The PDK used here is ASAP7 with modified .lib files: the timing, capacitance and power values were changed, while the .lef, .gds and wire RC files are unchanged. All results below are for the modified .lib, and differ from what the original PDK gives.

### config.mk
export PLATFORM = asap7
export DESIGN_NAME = sr_bank_ctrl
export DESIGN_NICKNAME = d
export VERILOG_FILES = /design/src/rtl/sr_ctrl_pkg.sv /design/src/rtl/rr_arbiter.sv /design/src/rtl/sr_bank_ctrl.sv
export SDC_FILE = /design/constraint.sdc
export NUM_CORES = 1
export LEC_CHECK = 0
export BC_NLDM_LIB_FILES = /design/modified/asap7sc7p5t_AO_RVT_FF_nldm_211120.lib /design/modified/asap7sc7p5t_INVBUF_RVT_FF_nldm_220122.lib /design/modified/asap7sc7p5t_OA_RVT_FF_nldm_211120.lib /design/modified/asap7sc7p5t_SIMPLE_RVT_FF_nldm_211120.lib /design/modified/asap7sc7p5t_SEQ_RVT_FF_nldm_220123.lib
export CAP_MARGIN = 20
export CORE_MARGIN = 1.2
export CORE_UTILIZATION = 50
export CORNER = BC
export CTS_CLUSTER_DIAMETER = 50
export DETAILED_ROUTE_END_ITERATION = 12
export DONT_BUFFER_PORTS = 1
export GPL_ROUTABILITY_DRIVEN = 0
export PLACE_DENSITY_LB_ADDON = 0.1
export SYNTH_ARGS = -nofsm -noshare
export SYNTH_HDL_FRONTEND = slang
export SYNTH_HIERARCHICAL = 1
export SYNTH_MINIMUM_KEEP_SIZE = 0
export SYNTH_SLANG_ARGS = --single-unit
### constraint.sdc
# times in ps, capacitances in fF
create_clock -name clk -period 550 [get_ports clk]
set_input_delay 165 -clock clk [delete_from_list [all_inputs] [get_ports clk]]
set_output_delay 165 -clock clk [all_outputs]
set_load 3 [all_outputs]
### src/rtl/sr_ctrl_pkg.sv
// sr_ctrl_pkg: shared state encoding and default sizes for the SR bank
// controller and its round-robin arbiter.
package sr_ctrl_pkg;

  typedef enum logic [1:0] {
    IDLE  = 2'd0,
    DRIVE = 2'd1,
    CHECK = 2'd2
  } state_t;

  localparam int NREQ_DEF  = 4;
  localparam int WIDTH_DEF = 8;

endpackage

### src/rtl/rr_arbiter.sv
// rr_arbiter: combinational round-robin pick. Starting at i_ptr and wrapping
// around, the first asserted request wins; the result is returned both as a
// one-hot grant vector and as a binary index.
module rr_arbiter #(
  parameter int NREQ = 4,
  parameter int PW   = $clog2(NREQ)
) (
  input  logic [NREQ-1:0] i_req,
  input  logic [PW-1:0]   i_ptr,
  output logic [NREQ-1:0] o_gnt,
  output logic [PW-1:0]   o_idx
);

  logic          w_found;
  logic [PW-1:0] w_cand;

  // Scan candidates in priority order ptr, ptr+1, ... and keep the first hit.
  always_comb begin
    // NOTE: every variable gets a default before the loop so no path leaves it unassigned and infers a latch.
    o_gnt   = '0;
    o_idx   = '0;
    w_found = 1'b0;
    w_cand  = '0;
    for (int k = 0; k < NREQ; k++) begin
      w_cand = PW'((int'(i_ptr) + k) % NREQ);
      if (!w_found && i_req[w_cand]) begin
        w_found       = 1'b1;
        o_gnt[w_cand] = 1'b1;
        o_idx         = w_cand;
      end
    end
  end

endmodule

### src/rtl/sr_bank_ctrl.sv
// sr_bank_ctrl: sequencing controller and round-robin arbiter for a bank of
// clocked SR flip-flops shared by NREQ requesters. Each granted operation
// drives S/R for exactly one clock; bits requested as both set and clear are
// masked off, so S & R is always zero, and are reported through err.
// Optional build macro SR_CHECK_EN: adds a CHECK state that reads q back and
// flags a mismatch against the expected bank value. Without it, q is unused
// and err reports conflicts only.
module sr_bank_ctrl
  import sr_ctrl_pkg::*;
#(
  parameter int NREQ  = NREQ_DEF,
  parameter int WIDTH = WIDTH_DEF
) (
  input  logic                  clk,
  input  logic                  rst,
  input  logic [NREQ-1:0]       req,
  input  logic [NREQ*WIDTH-1:0] req_set,
  input  logic [NREQ*WIDTH-1:0] req_clr,
  output logic [NREQ-1:0]       gnt,
  output logic [WIDTH-1:0]      S,
  output logic [WIDTH-1:0]      R,
  input  logic [WIDTH-1:0]      q,
  output logic                  busy,
  output logic                  done,
  output logic                  err
);

  localparam int PW = $clog2(NREQ);

  state_t           r_state, w_state_nxt;
  logic [PW-1:0]    r_ptr, w_ptr_nxt;
  logic [PW-1:0]    r_idx;
  logic [NREQ-1:0]  r_gnt;
  logic [WIDTH-1:0] r_conf, r_set_eff, r_clr_eff;
  logic             r_done, r_err;
  logic             w_done_nxt, w_err_nxt, w_load;

  logic [NREQ-1:0]  w_arb_gnt;
  logic [PW-1:0]    w_arb_idx;
  logic [WIDTH-1:0] w_set, w_clr, w_conf, w_set_eff, w_clr_eff;

  rr_arbiter #(
    .NREQ (NREQ),
    .PW   (PW)
  ) u_arb (
    .i_req (req),
    .i_ptr (r_ptr),
    .o_gnt (w_arb_gnt),
    .o_idx (w_arb_idx)
  );

  // Masks of the requester the arbiter would grant this cycle.
  assign w_set     = req_set[w_arb_idx*WIDTH +: WIDTH];
  assign w_clr     = req_clr[w_arb_idx*WIDTH +: WIDTH];
  assign w_conf    = w_set & w_clr;
  assign w_set_eff = w_set & ~w_conf;
  assign w_clr_eff = w_clr & ~w_conf;

`ifdef SR_CHECK_EN
  logic [WIDTH-1:0] r_exp;
  logic [WIDTH-1:0] w_exp;
  assign w_exp = (q & ~w_clr_eff) | w_set_eff;
`else
  logic w_unused_q;
  assign w_unused_q = ^q;
`endif

  // State, rr pointer and completion flags; reset drops any pending op.
  always_ff @(posedge clk) begin
    // NOTE: non-blocking assignments so every register samples pre-edge values regardless of statement order.
    if (!rst) begin
      r_state <= IDLE;
      r_ptr   <= '0;
      r_done  <= 1'b0;
      r_err   <= 1'b0;
    end else begin
      r_state <= w_state_nxt;
      r_ptr   <= w_ptr_nxt;
      r_done  <= w_done_nxt;
      r_err   <= w_err_nxt;
    end
  end

  // Capture the granted masks and expected value when an op is accepted.
  always_ff @(posedge clk) begin
    // NOTE: these datapath registers carry no reset; they are always loaded before a state that reads them, and outputs are gated by state.
    if (w_load) begin
      r_idx     <= w_arb_idx;
      r_gnt     <= w_arb_gnt;
      r_conf    <= w_conf;
      r_set_eff <= w_set_eff;
      r_clr_eff <= w_clr_eff;
`ifdef SR_CHECK_EN
      r_exp     <= w_exp;
`endif
    end
  end

  // Next state, pointer advance, completion flags and bank drive per state.
  always_comb begin
    w_state_nxt = r_state;
    w_ptr_nxt   = r_ptr;
    w_done_nxt  = 1'b0;
    w_err_nxt   = 1'b0;
    w_load      = 1'b0;
    gnt         = '0;
    S           = '0;
    R           = '0;
    case (r_state)
      IDLE: begin
        if (|req) begin
          w_load      = 1'b1;
          w_state_nxt = DRIVE;
        end
      end
      DRIVE: begin
        gnt       = r_gnt;
        S         = r_set_eff;
        R         = r_clr_eff;
        w_ptr_nxt = (int'(r_idx) == NREQ - 1) ? '0 : r_idx + 1'b1;
`ifdef SR_CHECK_EN
        w_state_nxt = CHECK;
`else
        w_state_nxt = IDLE;
        w_done_nxt  = 1'b1;
        w_err_nxt   = |r_conf;
`endif
      end
`ifdef SR_CHECK_EN
      CHECK: begin
        w_state_nxt = IDLE;
        w_done_nxt  = 1'b1;
        w_err_nxt   = (|r_conf) | (q != r_exp);
      end
`endif
      default: w_state_nxt = IDLE;
    endcase
  end

  assign busy = (r_state != IDLE);
  assign done = r_done;
  assign err  = r_err;

endmodule

### asap7_excerpts/config.mk
# Some lines of asap7/config.mk
# A value set with ?= is a default, which the design's own settings replace.
export DONT_USE_CELLS          = *x1p*_ASAP7* *xp*_ASAP7*
export DONT_USE_CELLS          += SDF* ICG*
export PLACE_DENSITY ?= 0.60
export MIN_ROUTING_LAYER       ?= M2
export MIN_CLK_ROUTING_LAYER   ?= M4
export MAX_ROUTING_LAYER       ?= M7
### asap7_excerpts/tech.lef
# Some lines of asap7/lef/asap7_tech_1x_201209.lef
LAYER M1
  TYPE ROUTING ;
  DIRECTION VERTICAL ;
  PITCH 0.036 ;
  WIDTH 0.018 ;
END M1
LAYER M2
  TYPE ROUTING ;
  DIRECTION HORIZONTAL ;
  WIDTH 0.018 ;
  PITCH 0.045 0.036 ;
END M2
LAYER M3
  TYPE ROUTING ;
  DIRECTION VERTICAL ;
  PITCH 0.036 ;
  WIDTH 0.018 ;
END M3
LAYER M4
  TYPE ROUTING ;
  DIRECTION HORIZONTAL ;
  PITCH 0.048 ;
  WIDTH 0.024 ;
END M4
LAYER M5
  TYPE ROUTING ;
  DIRECTION VERTICAL ;
  PITCH 0.048 ;
  WIDTH 0.024 ;
END M5
LAYER M6
  TYPE ROUTING ;
  DIRECTION HORIZONTAL ;
  PITCH 0.064 ;
  WIDTH 0.032 ;
END M6
LAYER M7
  TYPE ROUTING ;
  DIRECTION VERTICAL ;
  PITCH 0.064 ;
  WIDTH 0.032 ;
  TYPE ROUTING ;
  DIRECTION VERTICAL ;
END M7
# Some lines of asap7/lef/asap7sc7p5t_28_R_1x_220121a.lef
SITE asap7sc7p5t
  CLASS CORE ;
  SIZE 0.054 BY 0.270 ;
END asap7sc7p5t
### asap7_excerpts/setRC.tcl
# Some lines of asap7/setRC.tcl
# Resistance in kohm and capacitance in fF, per um of wire. Final timing uses extracted values instead.
set_layer_rc -layer M2 -resistance 4.62311E-02 -capacitance 1.84542E-01
set_layer_rc -layer M3 -resistance 3.63251E-02 -capacitance 1.53955E-01
set_layer_rc -layer M4 -resistance 2.03083E-02 -capacitance 1.89434E-01
set_layer_rc -layer M5 -resistance 1.93005E-02 -capacitance 1.71593E-01
set_layer_rc -layer M6 -resistance 1.18619E-02 -capacitance 1.76146E-01
set_layer_rc -layer M7 -resistance 1.25311E-02 -capacitance 1.47030E-01
set_wire_rc -signal -resistance 3.23151E-02 -capacitance 1.73323E-01
set_wire_rc -clock -resistance 5.13971E-02 -capacitance 1.44549E-01
### asap7_excerpts/modified/cells.lib
/* modified .lib (not the original values) */
/* Excerpt of the modified library that the flow read. It holds, for a selection of cell families,
   the type with the most instances after synthesis of the first run. Some cells of the worst setup
   path after layout of the first run are included. Delay tables are given for some arcs of that
   path, cut to the rows and columns near its slews and loads. The other tables are samples, cut to
   their first index points. All files have the units and conditions of the first. Everything else
   is left out. */
/* /design/modified/asap7sc7p5t_AO_RVT_FF_nldm_211120.lib (modified) */
library (asap7sc7p5t_AO_RVT_FF_nldm_211120) {
  delay_model : table_lookup;
  capacitive_load_unit (1,ff);
  leakage_power_unit : "1pW";
  time_unit : "1ps";
  voltage_unit : "1V";
  input_threshold_pct_fall : 50;
  input_threshold_pct_rise : 50;
  nom_voltage : 0.77;
  output_threshold_pct_fall : 50;
  output_threshold_pct_rise : 50;
  slew_lower_threshold_pct_fall : 10;
  slew_lower_threshold_pct_rise : 10;
  slew_upper_threshold_pct_fall : 90;
  slew_upper_threshold_pct_rise : 90;
  lu_table_template (delay_template_7x7_x1) {
    variable_1 : input_net_transition;
    variable_2 : total_output_net_capacitance;
  }
  cell (AO31x2_ASAP7_75t_R) {
    area : 0.23328;
    leakage_power () {
      value : 175.749;
    }
    pin (Y) {
      direction : output;
      function : "(A1 * A2 * A3) + (B)";
      timing () {
        related_pin : "A1";
        timing_sense : positive_unate;
        timing_type : combinational;
        cell_rise (delay_template_7x7_x1) {
          index_1 ("5, 10");
          index_2 ("1.44, 2.88");
          values ( \
            "17.3619, 20.2465", \
            "18.9404, 21.8256" \
          );
        }
      }
    }
    pin (A1) {
      direction : input;
      capacitance : 1.03875;
      rise_capacitance : 1.025;
      fall_capacitance : 1.03875;
    }
    pin (A2) {
      direction : input;
      capacitance : 0.972443;
      rise_capacitance : 0.972443;
      fall_capacitance : 0.971065;
    }
    pin (A3) {
      direction : input;
      capacitance : 0.963984;
      rise_capacitance : 0.963984;
      fall_capacitance : 0.962665;
    }
    pin (B) {
      direction : input;
      capacitance : 0.836616;
      rise_capacitance : 0.836616;
      fall_capacitance : 0.836044;
    }
  }
}
/* /design/modified/asap7sc7p5t_INVBUF_RVT_FF_nldm_220122.lib (modified) */
library (asap7sc7p5t_INVBUF_RVT_FF_nldm_211120) {
  lu_table_template (delay_template_7x7_x1) {
    variable_1 : input_net_transition;
    variable_2 : total_output_net_capacitance;
  }
  cell (BUFx2_ASAP7_75t_R) {
    area : 0.0729;
    leakage_power () {
      value : 85.239;
    }
    pin (Y) {
      direction : output;
      function : "A";
      timing () {
        related_pin : "A";
        timing_sense : positive_unate;
        timing_type : combinational;
        cell_rise (delay_template_7x7_x1) {
          index_1 ("5, 10");
          index_2 ("1.44, 2.88, 5.76");
          values ( \
            "12.7047, 14.9943, 19.0544", \
            "14.2312, 16.5151, 20.5776" \
          );
        }
      }
    }
    pin (A) {
      direction : input;
      capacitance : 0.450093;
      rise_capacitance : 0.450093;
      fall_capacitance : 0.449831;
    }
  }
  cell (INVx1_ASAP7_75t_R) {
    area : 0.04374;
    leakage_power () {
      value : 27.7238;
    }
    pin (Y) {
      direction : output;
      function : "!A";
      timing () {
        related_pin : "A";
        timing_sense : negative_unate;
        timing_type : combinational;
        cell_rise (delay_template_7x7_x1) {
          index_1 ("5, 10, 20");
          index_2 ("0.72, 1.44, 2.88");
          values ( \
            "3.55216, 4.90282, 7.54763", \
            "4.56302, 6.05296, 8.68586", \
            "5.99357, 7.97267, 11.0913" \
          );
        }
      }
    }
    pin (A) {
      direction : input;
      capacitance : 0.478601;
      rise_capacitance : 0.478575;
      fall_capacitance : 0.478601;
    }
  }
}
/* /design/modified/asap7sc7p5t_OA_RVT_FF_nldm_211120.lib (modified) */
library (asap7sc7p5t_OA_RVT_FF_nldm_211120) {
  lu_table_template (delay_template_7x7_x1) {
    variable_1 : input_net_transition;
    variable_2 : total_output_net_capacitance;
  }
  power_lut_template (power_template_7x7_x1) {
    variable_1 : input_transition_time;
    variable_2 : total_output_net_capacitance;
  }
  cell (OA211x2_ASAP7_75t_R) {
    area : 0.11664;
    leakage_power () {
      value : 71.4155;
    }
    pin (Y) {
      direction : output;
      function : "(A1 * B * C) + (A2 * B * C)";
      timing () {
        related_pin : "A1";
        timing_sense : positive_unate;
        timing_type : combinational;
        cell_rise (delay_template_7x7_x1) {
          index_1 ("5, 10, 20");
          index_2 ("1.44, 2.88");
          values ( \
            "18.0039, 20.6865", \
            "19.3242, 21.9178", \
            "21.8663, 24.5228" \
          );
        }
      }
      internal_power () {
        related_pin : "C";
        when : "(!A1 * A2 * B)";
        rise_power (power_template_7x7_x1) {
          index_1 ("5, 10, 20");
          index_2 ("1.44, 2.88");
          values ( \
            "0.133029, 0.136507", \
            "0.131795, 0.135155", \
            "0.130264, 0.133103" \
          );
        }
      }
    }
    pin (A1) {
      direction : input;
      capacitance : 0.497873;
      rise_capacitance : 0.493708;
      fall_capacitance : 0.497873;
    }
    pin (A2) {
      direction : input;
      capacitance : 0.524785;
      rise_capacitance : 0.524462;
      fall_capacitance : 0.524785;
    }
    pin (B) {
      direction : input;
      capacitance : 0.402056;
      rise_capacitance : 0.402056;
      fall_capacitance : 0.395868;
    }
    pin (C) {
      direction : input;
      capacitance : 0.41148;
      rise_capacitance : 0.41148;
      fall_capacitance : 0.404011;
    }
  }
}
/* /design/modified/asap7sc7p5t_SIMPLE_RVT_FF_nldm_211120.lib (modified) */
library (asap7sc7p5t_SIMPLE_RVT_FF_nldm_250407) {
  lu_table_template (delay_template_7x7) {
    variable_1 : input_net_transition;
    variable_2 : total_output_net_capacitance;
  }
  power_lut_template (power_template_7x7) {
    variable_1 : input_transition_time;
    variable_2 : total_output_net_capacitance;
  }
  cell (AND2x2_ASAP7_75t_R) {
    area : 0.08748;
    cell_leakage_power : 78.595;
    leakage_power () {
      value : 78.595;
    }
    pin (Y) {
      direction : output;
      function : "(A * B)";
      timing () {
        related_pin : "A";
        timing_sense : positive_unate;
        timing_type : combinational;
        cell_rise (delay_template_7x7) {
          index_1 ("5, 10, 20");
          index_2 ("1.44, 2.88");
          values ( \
            "9.08908, 10.6454", \
            "9.69575, 11.2506", \
            "10.7785, 12.3415" \
          );
        }
      }
    }
    pin (A) {
      direction : input;
      capacitance : 0.486353;
      rise_capacitance : 0.486353;
      fall_capacitance : 0.476643;
    }
    pin (B) {
      direction : input;
      capacitance : 0.496229;
      rise_capacitance : 0.49548;
      fall_capacitance : 0.496229;
    }
  }
  cell (NAND2x1_ASAP7_75t_R) {
    area : 0.08748;
    cell_leakage_power : 78.1344;
    leakage_power () {
      value : 78.1344;
    }
    pin (Y) {
      direction : output;
      function : "(!A) + (!B)";
      timing () {
        related_pin : "A";
        timing_sense : negative_unate;
        timing_type : combinational;
        cell_rise (delay_template_7x7) {
          index_1 ("5, 10, 20");
          index_2 ("0.72, 1.44");
          values ( \
            "7.83249, 9.85477", \
            "9.48792, 11.5223", \
            "12.4172, 14.8378" \
          );
        }
      }
    }
    pin (A) {
      direction : input;
      capacitance : 0.917133;
      rise_capacitance : 0.917133;
      fall_capacitance : 0.888513;
    }
    pin (B) {
      direction : input;
      capacitance : 0.918467;
      rise_capacitance : 0.917099;
      fall_capacitance : 0.918467;
    }
  }
  cell (NOR2x1_ASAP7_75t_R) {
    area : 0.08748;
    cell_leakage_power : 31.1936;
    leakage_power () {
      value : 31.1936;
    }
    pin (Y) {
      direction : output;
      function : "(!A * !B)";
      timing () {
        related_pin : "A";
        timing_sense : negative_unate;
        timing_type : combinational;
        cell_fall (delay_template_7x7) {
          index_1 ("80, 160, 320");
          index_2 ("2.88, 5.76, 11.52");
          values ( \
            "27.9274, 38.3689, 54.8007", \
            "36.6044, 50.3849, 71.9981", \
            "48.5934, 66.4305, 94.9205" \
          );
        }
      }
      internal_power () {
        related_pin : "B";
        rise_power (power_template_7x7) {
          index_1 ("5, 10");
          index_2 ("0.72, 1.44, 2.88");
          values ( \
            "0.448738, 0.459109, 0.467449", \
            "0.437208, 0.445808, 0.457142" \
          );
        }
      }
    }
    pin (A) {
      direction : input;
      capacitance : 0.893341;
      rise_capacitance : 0.863255;
      fall_capacitance : 0.893341;
    }
    pin (B) {
      direction : input;
      capacitance : 0.905436;
      rise_capacitance : 0.905436;
      fall_capacitance : 0.903829;
    }
  }
  cell (OR2x2_ASAP7_75t_R) {
    area : 0.08748;
    cell_leakage_power : 90.7792;
    leakage_power () {
      value : 90.7792;
    }
    pin (Y) {
      direction : output;
      function : "(A) + (B)";
      timing () {
        related_pin : "A";
        timing_sense : positive_unate;
        timing_type : combinational;
        cell_rise (delay_template_7x7) {
          index_1 ("5, 10, 20");
          index_2 ("1.44, 2.88");
          values ( \
            "12.1411, 14.1431", \
            "13.4677, 15.4646", \
            "15.968, 17.9648" \
          );
        }
      }
    }
    pin (A) {
      direction : input;
      capacitance : 0.419107;
      rise_capacitance : 0.409903;
      fall_capacitance : 0.419107;
    }
    pin (B) {
      direction : input;
      capacitance : 0.417591;
      rise_capacitance : 0.417591;
      fall_capacitance : 0.417174;
    }
  }
  cell (XOR2x2_ASAP7_75t_R) {
    area : 0.16038;
    cell_leakage_power : 97.7864;
    leakage_power () {
      value : 97.7864;
    }
    pin (Y) {
      direction : output;
      function : "(A * !B) + (!A * B)";
      timing () {
        related_pin : "A";
        timing_sense : non_unate;
        timing_type : combinational;
        cell_rise (delay_template_7x7) {
          index_1 ("5, 10");
          index_2 ("1.44, 2.88, 5.76");
          values ( \
            "24.4097, 27.1416, 31.7921", \
            "25.9603, 28.6965, 33.346" \
          );
        }
      }
    }
    pin (A) {
      direction : input;
      capacitance : 0.726953;
      rise_capacitance : 0.670665;
      fall_capacitance : 0.726953;
    }
    pin (B) {
      direction : input;
      capacitance : 0.78967;
      rise_capacitance : 0.78967;
      fall_capacitance : 0.784896;
    }
  }
}
/* /design/modified/asap7sc7p5t_SEQ_RVT_FF_nldm_220123.lib (modified) */
library (asap7sc7p5t_SEQ_RVT_FF_nldm_220123) {
  lu_table_template (delay_template_7x7) {
    variable_1 : input_net_transition;
    variable_2 : total_output_net_capacitance;
  }
  power_lut_template (passive_power_template_7x1) {
    variable_1 : input_transition_time;
  }
  cell (DFFHQNx1_ASAP7_75t_R) {
    area : 0.2916;
    leakage_power () {
      value : 152.205;
    }
    pin (QN) {
      direction : output;
      function : "IQN";
      timing () {
        related_pin : "CLK";
        timing_sense : non_unate;
        timing_type : rising_edge;
        cell_rise (delay_template_7x7) {
          index_1 ("20, 40");
          index_2 ("11.52, 23.04, 46.08");
          values ( \
            "75.3331, 107.258, 170.569", \
            "79.2272, 111.156, 174.458" \
          );
        }
      }
    }
    pin (CLK) {
      direction : input;
      capacitance : 0.417608;
      rise_capacitance : 0.413959;
      fall_capacitance : 0.417608;
      internal_power () {
        when : "(!D * !QN)";
        fall_power (passive_power_template_7x1) {
          index_1 ("5, 10, 20");
          values ( \
            "0.59125, 0.586477, 0.58223" \
          );
        }
      }
    }
    pin (D) {
      direction : input;
      capacitance : 0.49708;
      rise_capacitance : 0.49708;
      fall_capacitance : 0.495405;
    }
    ff (IQN,IQNN) {
      clocked_on : "CLK";
      next_state : "!D";
    }
  }
}
(results with the modified .lib)
## Yosys cells after proc, flatten, opt, wreduce, memory -nomap -nowiden

Index checks and enable logic that the tools add are counted.

| word-level totals | value |
|---|---|
| bits in registers | 35 |
| bits in latches | 0 |
| RAM bits | 0 |
| ROM bits | 0 |
| memories | 0 |

| cells by class | value |
|---|---|
| add/subtract/negate cells | 4 |
| multiply operators | 0 |
| div/mod/pow operators | 0 |
| $lt $le $gt $ge | 8 |
| equal/unequal tests | 1 |
| shifts and indexed selects | 2 |
| mux-type cells | 34 |
| bitwise logic cells | 7 |
| reduce and logical (&&, ||, !) cells | 15 |

Operators with widths:

| operator | count |
|---|---|
| 32-bit by 6-bit variable part select with 8-bit output | 2 |
| 8-bit bitwise AND | 3 |
| 4-bit 2-to-1 mux | 5 |
| 8-bit 2-to-1 mux | 2 |
| 1-bit 2-to-1 mux | 14 |
| 2-bit by 3-bit < comparator with 1-bit output, second input constant | 4 |
| 4-bit bitwise OR | 3 |
| 2-bit 2-to-1 mux | 5 |
| 1-bit binary-select mux with 2-bit select | 4 |
| 1-bit demux with 2-bit select | 4 |
| 2-bit by 1-bit greater-or-equal comparator with 1-bit output, second input constant | 4 |
| 8-bit inverter | 1 |
| 8-bit OR reduction | 1 |
| 1-bit logical AND | 7 |
| 2-bit by 1-bit adder with 2-bit output, second input constant | 2 |
| 2-bit adder, second input constant | 2 |
| 2-bit AND reduction | 2 |
| 4-bit OR reduction | 1 |
| 1-bit logical NOT | 3 |
| 2-bit by 1-bit == test with 1-bit output, second input constant | 1 |
| 2-bit logical NOT | 1 |

## Longest topological paths before layout

Gate-level depths: netlist of the first run.

| logic depth | value |
|---|---|
| depth after elaboration | 16 |
| mapped depth | 11 |

## Cells and area by module

Netlist of the first run, hierarchy kept.

Modules (own cells, without submodules):

| module | instances | cells each | area each (um^2) | sequential area each (um^2) |
|---|---|---|---|---|
| sr_bank_ctrl | 1 | 281 | 34.321 | 10.206 |
| rr_arbiter | 1 | 33 | 3.310 | 0.000 |

## Worst setup path after synthesis of the first run

OpenSTA, ideal clock, no wires.

| path | value |
|---|---|
| kind | input -> register |
| from | input req[0] |
| to | register r_conf[6] |
| data arrival time | 322.2 ps |
| data required time | 534.3 ps |
| slack | 212.0 ps |
| cell stages on the path | 10 |
| path buffers | 3 |
| cell sequence | BUFx6f AO21x1 AO21x1 AOI22x1 BUFx6f BUFx12f NAND2x1 OA211x2 OR5x1 OAI21x1 |

| between the ends | value |
|---|---|
| word-level cells in the longest chain between the ends | 14 |

RTL lines:

| item | line | RTL |
|---|---|---|
| start, declared | sr_bank_ctrl.sv:16 | `input logic [NREQ-1:0] req,` |
| 1-bit binary-select mux with 2-bit select | rr_arbiter.sv:26 | `if (!w_found && i_req[w_cand]) begin` |
| 1-bit 2-to-1 mux (implied by the code) | rr_arbiter.sv:26 |  |
| 1-bit 2-to-1 mux | rr_arbiter.sv:26 |  |
| 1-bit logical NOT | rr_arbiter.sv:26 |  |
| 1-bit logical AND | rr_arbiter.sv:26 |  |
| 1-bit 2-to-1 mux | rr_arbiter.sv:26 |  |
| 1-bit logical NOT | rr_arbiter.sv:26 |  |
| 1-bit logical AND | rr_arbiter.sv:26 |  |
| 1-bit 2-to-1 mux | rr_arbiter.sv:26 |  |
| 1-bit logical NOT | rr_arbiter.sv:26 |  |
| 1-bit logical AND | rr_arbiter.sv:26 |  |
| 2-bit 2-to-1 mux * | rr_arbiter.sv:26 |  |
| named net w_arb_idx[1] | sr_bank_ctrl.sv:39 | `logic [PW-1:0] w_arb_idx;` |
| 32-bit by 6-bit variable part select with 8-bit output, on equally long branches | sr_bank_ctrl.sv:53, sr_bank_ctrl.sv:54 |  |
| 8-bit bitwise AND * | sr_bank_ctrl.sv:55 | `assign w_conf = w_set & w_clr;` |
| end signal, assigned | sr_bank_ctrl.sv:90 | `r_conf <= w_conf;` |
| end, declared | sr_bank_ctrl.sv:34 | `logic [WIDTH-1:0] r_conf, r_set_eff, r_clr_eff;` |

The timed path passes the listed nets; every way through them passes the cells marked *. The select of a mux whose other input is x is not followed.
A chain may end at the register's enable or synchronous reset.

## Worst setup path after layout of the first run

| path | value |
|---|---|
| from | register r_state[0] |
| to | output R[7] |

| between the ends | value |
|---|---|
| word-level cells in the longest chain between the ends | 1 |

RTL lines:

| item | line | RTL |
|---|---|---|
| start, declared | sr_bank_ctrl.sv:30 | `state_t r_state, w_state_nxt;` |
| start signal, assigned | sr_bank_ctrl.sv:77 | `r_state <= w_state_nxt;` |
| 8-bit 2-to-1 mux | sr_bank_ctrl.sv:109 | `case (r_state)` |
| end, declared | sr_bank_ctrl.sv:21 | `output logic [WIDTH-1:0] R,` |

No other way between the ends.

## Use of the excerpt's cells after synthesis of the first run

Cells by type:

| cell | count | total area (um^2) |
|---|---|---|
| NOR2x1 | 59 | 5.161 |
| INVx1 | 42 | 1.837 |
| OA211x2 | 36 | 4.199 |
| NAND2x1 | 36 | 3.149 |
| DFFHQNx1 | 35 | 10.206 |
| OR2x2 | 17 | 1.487 |
| AO31x2 | 16 | 3.732 |
| BUFx2 | 11 | 0.802 |
| AND2x2 | 5 | 0.437 |
| XOR2x2 | 1 | 0.160 |
| other types (19) | 56 | 6.459 |
| all cells | 314 | 37.631 |

## Cell delays on the worst setup path of the routed design of the first run

Extracted parasitics: loads include the wires, and delays are computed at the effective capacitance, not at the whole load.

| launch | value |
|---|---|
| kind | register -> output |
| clock arrival at the launching flip-flop | 34.5 ps |

Arc by arc:

| cell | pins | edges | wire delay to the input (ps) | slew at the input (ps) | fanout | load (fF) | arc delay (ps) | output arrival (ps) |
|---|---|---|---|---|---|---|---|---|
| DFFHQNx1 | CLK to QN | rise to rise | 0.0 | 20.3 | 27 | 25.02 | 108.9 | 143.4 |
| NOR2x1 | A to Y | rise to fall | 9.3 | 172.5 | 1 | 3.20 | 39.0 | 191.7 |

| at the end point | value |
|---|---|
| data arrival time | 192.0 ps |
| data required time | 385.0 ps |
| slack | 193.0 ps |

(results with the modified .lib)
==> results.ini, run 1 <==
[clocking]
h-tree-depth = 2
cts_tree = built
cts_hold_buf = 0
cts_made_buffers = 5
clock-sinks = 35
ctsResizeCount = 0
post-cts-setup-buffers = 0
clock-root-buffer = BUFx2
clockBufferDepth = 2
clk_pin_slew_ps = 20
clock_latency_ps = 35

[placement]
hpwl_um = 549
port_buffers = 0

[global_routing]
grt_pass1_wl_mm = 1.09
grtUsageTotal_pct = 6.93
grt_pass1_vias = 2222
overflow = 0
grt_max_degree = 66

[synthesis]
synth_area_leaders = DFFHQNx1, NOR2x1, OA211x2, AO31x2, NAND2x1
synthArstFlopShare_pct = 0
syn_nets = 392
yosys_warnings = 33
synth_top_area_share_pct = 27.1
synth_area_per_cell_um2 = 0.120
ys_ff_latch = 35
ys_seq_area_share_pct = 27.1
yosys.area.top_type = DFFHQNx1
syn_inst = 314
synth_ff_type = DFFHQNx1
synth_cell_type_count = 29
syn_area_um2 = 37.6

[drt]
drc = 0
wl_um = 704
routed_via_density = 6.82
wl_per_cell_um = 1.94
drtIter0Drc = 69
ant_nets = 0
via_count = 2469
drt-pass1-iter-count = 3

[pwr]
seq_power_share_pct = 46.4
pwr-share-clk_pct = 14.8
p_per_area_nw_per_um2 = 6920
leakage_nw = 19.4
power.switching_uw = 99.4
internal_power_uw = 161
switching_share_pct = 38.2
p_comb_share_pct = 38.8
max-vdd-ir-drop_v = 0.00114

[timing]
period_share_pct = 64.9
fin_skew_ps = 3.00
tns_ps = 0
relSlewSlack_pct = 46.1
rsz0062_at_grt = no
slew_viol_final = 0
hold_viol_final = 0
max_freq_mhz = 2800
tightest_slew_ps = 173
final-setup-viol-count = 0
min_period_ps = 357

[floorplan]
start_util_pct = 52.4
core_area_um2 = 71.9
num_rows = 31
ioPinCount = 101
dieArea_um2 = 123
die_w_um = 11.1
die_y_um = 11.1

[worst_setup_path]
path_class = reg2out
r2r_start = r_ptr[1]
crit_family = flip-flops
crit_cells = 1
cp_cell_sequence = NOR2x1
path_max_fanout = 27
cp-end-kind = output pin
cp_num_buf_inv = 0
cpMaxStageDelayCell = DFFHQNx1
startpoint_type = flip-flop
r2r-end = r_conf[4]
worstSetupStartpoint = r_state[0]
reg2reg_depth = 9
reg2reg_setup_slack_ps = 273
endpoint = R[7]
cp.required_ps = 385
max_stage_delay_ps = 109
cp.arrival_ps = 192

[layout]
num-fill-cells = 410
fin_util_pct = 52.3
area_growth_pct = -0.0388
drive_gt1_share_pct = 29.0
nets = 378
antenna_cells = 0

[min_path]
hold_class = reg2reg
holdPathStages = 1

[job]
cap_violations = 0

[outcome]
outcome = finished, final reports clean

[metal layers]
layer / vias up / routed length [µm] / GRT usage [%]
M1: 1018 / - / -
M2: 1246 / 324 / 17.8
M3: 160 / 261 / 10.2
M4: 45 / 76 / 3.66
M5: 0 / 40 / 2.91
M6: 0 / 0 / 0
M7: - / 0 / 0
[power groups by stage]
stage | logic, mW | clock network [mW] | registers, mW
after floorplan | 0.102 | 0 | 0.120
after global placement | 0.101 | 0 | 0.124
after detailed placement | 0.101 | 0 | 0.124
after CTS | 0.102 | 0.0394 | 0.121
after global routing | 0.108 | 0.0421 | 0.122
final | 0.101 | 0.0386 | 0.121
[cell usage after synthesis (2+ instances only)]
cell and instances:
AND2x2 5, AND3x1 2, AO21x1 14, AO31x2 16, BUFx12f 2, BUFx2 11, BUFx3 3, BUFx6f 6
DFFHQNx1 35, INVx1 42, NAND2x1 36, NOR2x1 59, OA211x2 36, OAI21x1 9, OR2x2 17, OR5x1 8
[kinds of logic (layout without fill, tap and decap cells)]
logic type | after synthesis | in the layout | synth area share, %
and+or+nand+nor | 132 | 132 | 31.6
DFF | 35 | 35 | 27.1
AOI/OAI and AO/OA | 81 | 81 | 29.2
buffers and inverters | 65 | 51 | 11.6
xor gates and xnor gates | 1 | 1 | 0.426
[metrics by stage]
| stage | std cells | power, mW | hold WS (ps) | setup slack (ps) | instance area (µm²) |
|---|---|---|---|---|---|
| global placement | 355 | 0.224 | 34.3 | 189 | 37.1 |
| finish | 362 | 0.260 | 34.2 | 193 | 37.6 |
| CTS | 362 | 0.262 | 34.5 | 191 | 37.6 |
| global route | 362 | 0.272 | 35.7 | 182 | 37.6 |
| floorplan | 314 | 0.222 | 32.9 | 212 | 37.6 |
| detailed placement | 355 | 0.225 | 34.4 | 187 | 37.1 |
[layout make-up]
class	count	area (µm²)	area share [%]
multi-input combinational	214	23.1	61.3
sequential	35	10.2	27.1
inverter	43	1.91	5.08
tap	62	1.81	4.81
clock buffer	6	0.481	1.28
timing repair buffer	1	0.0875	0.233
clock inverter	1	0.0729	0.194
[cell usage in the layout (no fill, tap or decap), drive strengths merged]
| cell type | synthesis | final |
|---|---|---|
| NOR2 | 59 | 59 |
| AND5 | 1 | 1 |
| XOR2 | 1 | 1 |
| AND4 | 1 | 1 |
| AND2 | 5 | 5 |
| NAND2 | 37 | 37 |
| AO21 | 14 | 14 |
| OA22 | 1 | 1 |
| BUF | 22 | 7 |
| OR5 | 8 | 8 |
| OR3 | 1 | 1 |
| OA211 | 36 | 36 |
| AOI21 | 1 | 1 |
| OR2 | 17 | 17 |
| OA21 | 1 | 1 |
| AND3 | 2 | 2 |
| OR4 | 1 | 1 |
| AO22 | 1 | 1 |
| AO31 | 16 | 16 |
| AOI22 | 1 | 1 |
| OAI21 | 9 | 9 |
| OAI22 | 1 | 1 |
| DFFHQN | 35 | 35 |
| INV | 43 | 44 |
[registers in the layout (all words and copies together), names as in the netlist]
register   flops
err            1
r_clr_eff      8
done           1
r_idx          2
r_gnt          4
r_conf         8
r_state        1
r_set_eff      8
r_ptr          2
[how the worst min path moves through the flow]
| stage | from | endpoint | slack [ps] |
|---|---|---|---|
| 3_5_place_dp | r_conf[3] | r_conf[3] | 34 |
| 3_3_place_gp | r_conf[3] | r_conf[3] | 34 |
| 5_1_grt | r_conf[1] | r_conf[1] | 36 |
| 2_1_floorplan | r_conf[0] | r_conf[0] | 33 |
| 6_report | r_conf[4] | r_conf[4] | 34 |
| 4_1_cts | r_conf[4] | r_conf[4] | 35 |
Power figures use the tool's default switching activity.
==> inputs of run 2 (changes only) <==
clock period = 310 ps   (was 550 ps; I/O delays follow)
(results with the modified .lib)
==> results.ini, run 2 (same netlist as run 1, synthesis figures left out) <==
[outcome]
outcome = finished, final reports clean

[floorplan]
die_w_um = 11.1  ; unchanged
core_area_um2 = 71.9  ; unchanged
start_util_pct = 52.4  ; unchanged
num_rows = 31  ; unchanged
dieArea_um2 = 123  ; unchanged
ioPinCount = 101  ; unchanged
die_y_um = 11.1  ; unchanged

[layout]
reg_top3 = r_clr_eff x8, r_conf x8, r_set_eff x8
fin_util_pct = 52.9  ; +0.53 points
final_common_cell = NOR2x1
nets = 380  ; +0.53%
antenna_cells = 0  ; unchanged
area_growth_pct = 0.969
most-common-layout-cells = NOR2x1, INVx1, NAND2x1, OA211x2, DFFHQNx1
drive_gt1_share_pct = 29.7  ; +0.70 points
num-fill-cells = 402  ; -2.0%
final_cells = 365  ; +0.83%
final_area_um2 = 38.0  ; +1.0%

[global_routing]
gr-usage-m4_pct = 3.50  ; -0.16 points
grt_pass1_vias = 2242  ; +0.90%
overflow = 0  ; unchanged
busiest_layer = M2
use_m3_pct = 10.3  ; +0.075 points
grt_max_degree = 53  ; -20%
use_m2_pct = 17.2  ; -0.64 points
grtUsageTotal_pct = 6.80  ; -0.13 points
grt_pass1_wl_mm = 1.07  ; -2.5%

[drt]
drt-pass1-iter-count = 4  ; +1
ant_nets = 0  ; unchanged
drtIter0Drc = 75  ; +8.7%
wl_per_cell_um = 1.93  ; -0.96%
routed_via_density = 6.83  ; +0.14%
via_count = 2493  ; +0.97%
wl_um = 703  ; -0.14%
drc = 0  ; unchanged

[worst_setup_path]
startpoint_type = flip-flop
cp_cell_sequence = INVx1 -> INVx3 -> NAND2x2 -> AO21x1 -> AND3x1 -> INVx1 -> OA211x2 -> OR5x1 -> OAI21x1
r2r-end = r_conf[4]
cpMaxStageDelayCell = DFFHQNx1
max_stage_delay_ps = 46  ; -63 ps
reg2reg_setup_slack_ps = 58  ; -215 ps
reg2reg_depth = 9  ; unchanged
cpMostUsedCell = INVx1
cp-end-kind = flip-flop
r2r_start = r_ptr[1]
path_class = reg2reg
cp.required_ps = 332  ; -53 ps
path_max_fanout = 18  ; -33%
cp.arrival_ps = 273  ; +81 ps

[timing]
fin_hold_ws_ps = 34.3  ; +0.0914 ps
tightest_slew_ps = 116  ; -56.5 ps
worst_slack_ps = 58.4  ; -135 ps
final-setup-viol-count = 0  ; unchanged
min_period_ps = 252
fin_skew_ps = 2.39  ; -0.610 ps
relSlewSlack_pct = 63.7  ; +18 points
max_freq_mhz = 3970
tns_ps = 0  ; unchanged
hold_viol_final = 0  ; unchanged
period_share_pct = 81.2
rsz0062_at_grt = no
slew_viol_final = 0  ; unchanged

[clocking]
ctsResizeCount = 0  ; unchanged
cts_tree = built
clock-sinks = 35  ; unchanged
clk_pin_slew_ps = 21  ; about the same
cts_made_buffers = 5  ; unchanged
clock-root-buffer = BUFx2
clockBufferDepth = 2  ; unchanged
clock_latency_ps = 35  ; about the same
cts_hold_buf = 0  ; unchanged
h-tree-depth = 2  ; unchanged
post-cts-setup-buffers = 0  ; unchanged

[job]
cap_violations = 0  ; unchanged

[placement]
dpl.cell_count = 357  ; +0.56%
post-place-ws_ps = 48.1  ; -139 ps
port_buffers = 0  ; unchanged
hpwl_um = 556  ; +1.3%
placed_area_um2 = 37.4  ; +0.79%

[min_path]
holdPathStages = 1  ; unchanged
hold_start = r_conf[3]
min_to = r_conf[3]
hold_class = reg2reg

[pwr]
fin_total_pwr_uw = 468  ; +80%
leakage_nw = 19.7  ; +1.8%
p_per_area_nw_per_um2 = 12300  ; +78%
max-vdd-ir-drop_v = 0.00228  ; +100%

## run 2: worst max-delay path, delay by kind of cell (launching register included)
kind                   cells  cell delay [ps]
and+or+nand+nor            3               69
buffers and inverters      3               57
AOI/OAI and AO/OA          3               59
DFF                        1               46
## run 2: power by group
part	switching (mW)	total (mW)	internal (mW)
Combinational	0.104	0.182	0.0776
Clock	0.0505	0.0741	0.0236
Sequential	0.0260	0.212	0.185
## run 2: final cells by class
class                           instances  area [µm²]  share of cell area, %
Clock buffer                            6       0.481                   1.27
Clock inverter                          2       0.160                  0.422
Inverter                               43        1.91                   5.03
Multi-Input combinational cell        214        23.1                   60.7
Sequential cell                        35        10.2                   26.9
Tap cell                               62        1.81                   4.76
Timing Repair Buffer                    3       0.379                  0.998
## run 2: how the worst max path moves through the flow
stage,start,depth (start not counted),slack [ps],to
after floorplan,req[0],10,44,r_conf[6]
after global placement,req[2],7,48,r_conf[4]
after detailed placement,req[2],7,48,r_conf[1]
after CTS,r_state[0],2,62,S[0]
after global routing,r_ptr[1],9,52,r_conf[4]
final,r_ptr[1],9,58,r_conf[4]
## run 2: per-layer routing
layer / wire length (µm) / vias up
M7: 0 / -
M6: 0 / 0
M5: 39 / 0
M4: 72 / 46
M3: 265 / 155
M2: 325 / 1269
M1: - / 1023
==> inputs of run 3 (changes only) <==
clock period = 215 ps   (was 310 ps; I/O delays follow)
(results with the modified .lib)
==> results.ini, run 3 (same netlist as run 1, synthesis figures left out) <==
[outcome]
outcome = finished, final reports clean

[layout]
drive_gt1_share_pct = 36.6  ; +6.9 points
num-fill-cells = 436  ; +8.5%
antenna_cells = 0  ; unchanged
nets = 410  ; +7.9%
final_common_cell = NOR2x1
reg_top3 = r_clr_eff x8, r_conf x8, r_set_eff x8
area_growth_pct = 9.41
final_area_um2 = 41.2  ; +8.4%
most-common-layout-cells = NOR2x1, INVx1, OA211x2

[pwr]
switching_share_pct = 38.1  ; -0.58 points
pwr-share-clk_pct = 15.0  ; -0.8 points
internal_power_uw = 438  ; +53%
power.switching_uw = 269  ; +49%
max-vdd-ir-drop_v = 0.00318  ; +39%
p_per_area_nw_per_um2 = 17200  ; +40%
leakage_nw = 22.6  ; +15%
seq_power_share_pct = 42.9  ; -2.3 points
p_comb_share_pct = 42.1  ; +3.2 points

[timing]
max_freq_mhz = 4680  ; +18%
min_period_ps = 214  ; -37.7 ps
tns_ps = 0  ; unchanged
fin_skew_ps = 2.76  ; +0.373 ps
final-setup-viol-count = 0  ; unchanged
worst_slack_ps = 1.17  ; -57.3 ps
hold_viol_final = 0  ; unchanged
slew_viol_final = 0  ; unchanged
rsz0062_at_grt = yes
relSlewSlack_pct = 87.0  ; +23 points
period_share_pct = 99.5  ; +18 points
tightest_slew_ps = 41.6  ; -74.4 ps

[min_path]
min_to = r_state[0]
hold_class = in2reg
hold_start = rst
holdPathStages = 1  ; unchanged

[drt]
drc = 0  ; unchanged
drt-pass1-iter-count = 2  ; -2
wl_um = 750  ; +6.7%
wl_m2_um = 347  ; +6.8%
routed_via_density = 6.62  ; -3.1%
wl_per_cell_um = 1.90  ; -1.4%
via_count = 2615  ; +4.9%
ant_nets = 0  ; unchanged
drtIter0Drc = 87  ; +16%
dr_wl_m3_um = 291  ; +9.8%
dr_wl_m4_um = 68  ; -5.6%

[placement]
post-place-ws_ps = -18.2  ; -66.2 ps
hpwl_um = 590  ; +6.1%
placed_area_um2 = 39.7  ; +6.3%
port_buffers = 0  ; unchanged

[worst_setup_path]
r2r-end = r_conf[7]
startpoint_type = flip-flop
r2r_start = r_ptr[1]
cp.required_ps = 241  ; -91 ps
reg2reg_depth = 10  ; +1
path_class = reg2reg
cp-end-kind = flip-flop
cp.arrival_ps = 240  ; -33 ps
path_max_fanout = 13  ; -5
reg2reg_setup_slack_ps = 1  ; -57 ps

[global_routing]
grt_max_degree = 23  ; -57%
overflow = 0  ; unchanged
grtUsageTotal_pct = 7.50  ; +0.70 points
grt_pass1_wl_mm = 1.19  ; +12%
grt_pass1_vias = 2472  ; +10%

[clocking]
clock_latency_ps = 36  ; about the same
cts_hold_buf = 0  ; unchanged
clock-sinks = 35  ; unchanged
clk_pin_slew_ps = 21  ; about the same
clockBufferDepth = 2  ; unchanged
h-tree-depth = 2  ; unchanged
clock-root-buffer = BUFx2
cts_made_buffers = 5  ; unchanged
cts_tree = built

[floorplan]
die_w_um = 11.1  ; unchanged
ioPinCount = 101  ; unchanged
start_util_pct = 52.4  ; unchanged
core_area_um2 = 71.9  ; unchanged
die_y_um = 11.1  ; unchanged
dieArea_um2 = 123  ; unchanged
num_rows = 31  ; unchanged

[job]
cap_violations = 0  ; unchanged

-- run 3: how the worst max path moves through the flow --
stage,start,end,slack (ps),cells past startpoint
global placement,req[1],r_conf[7],-18,8
CTS,r_ptr[1],r_conf[1],0.8,10
detailed placement,req[1],r_conf[7],-18,8
floorplan,req[1],r_conf[0],-21,10
finish,r_ptr[1],r_conf[7],1,10
global route,r_ptr[1],r_conf[7],-4,10
-- run 3: power by group through the flow --
stage | Sequential [mW] | Combinational, mW | Clock (mW)
floorplan | 0.307 | 0.263 | 0
global placement | 0.310 | 0.286 | 0
detailed placement | 0.311 | 0.288 | 0
CTS | 0.304 | 0.296 | 0.108
global route | 0.307 | 0.316 | 0.114
finish | 0.303 | 0.298 | 0.106
-- run 3: final cells by class --
cell class                 count  area (µm²)  share of cell area [%]
sequential                    35        10.2                    24.8
inverter                      43        1.92                    4.67
clock buffer                   6       0.481                    1.17
multi-input combinational    214        23.1                    56.1
timing repair buffer          33        3.48                    8.46
clock inverter                 2       0.160                   0.390
tap                           62        1.81                    4.39
-- run 3: through the flow --
| step | power [mW] | std cells | hold slack [ps] | util (%) |
|---|---|---|---|---|
| 2_1_floorplan | 0.570 | 314 | 32.9 | - |
| 3_3_place_gp | 0.596 | 382 | 34.3 | 55.3 |
| 3_5_place_dp | 0.599 | 382 | 34.5 | 55.3 |
| 4_1_cts | 0.708 | 395 | 19.4 | 56.9 |
| 5_1_grt | 0.737 | 395 | 17.7 | 57.3 |
| 6_report | 0.707 | 395 | 20.1 | 57.3 |
-- run 3: worst max-delay path: stages, from the launching register on --
cell	delay [ps]
DFFHQNx1	43
INVx1	7
AO21x1	18
AO21x1	17
AOI22x1	13
BUFx6f	16
BUFx6f	17
NAND2x1	6
OA211x2	26
OR5x1	30
OAI21x1	6
-- run 3: per-layer routing --
layer | track usage [%] | part of all wire [%]
M7 | 0 | 0
M6 | 0 | 0
M5 | 3.15 | 5.7
M4 | 3.14 | 9.1
M3 | 11.8 | 39
M2 | 19.1 | 46
-- run 3: repair_timing --
| action | CTS | global route |
|---|---|---|
| pin swaps | 4 | 5 |
| setup endpoints to repair | 5 | 8 |
| setup buffers | 1 | 0 |
| gates resized for setup | 5 | 5 |
| gates cloned | 4 | 0 |
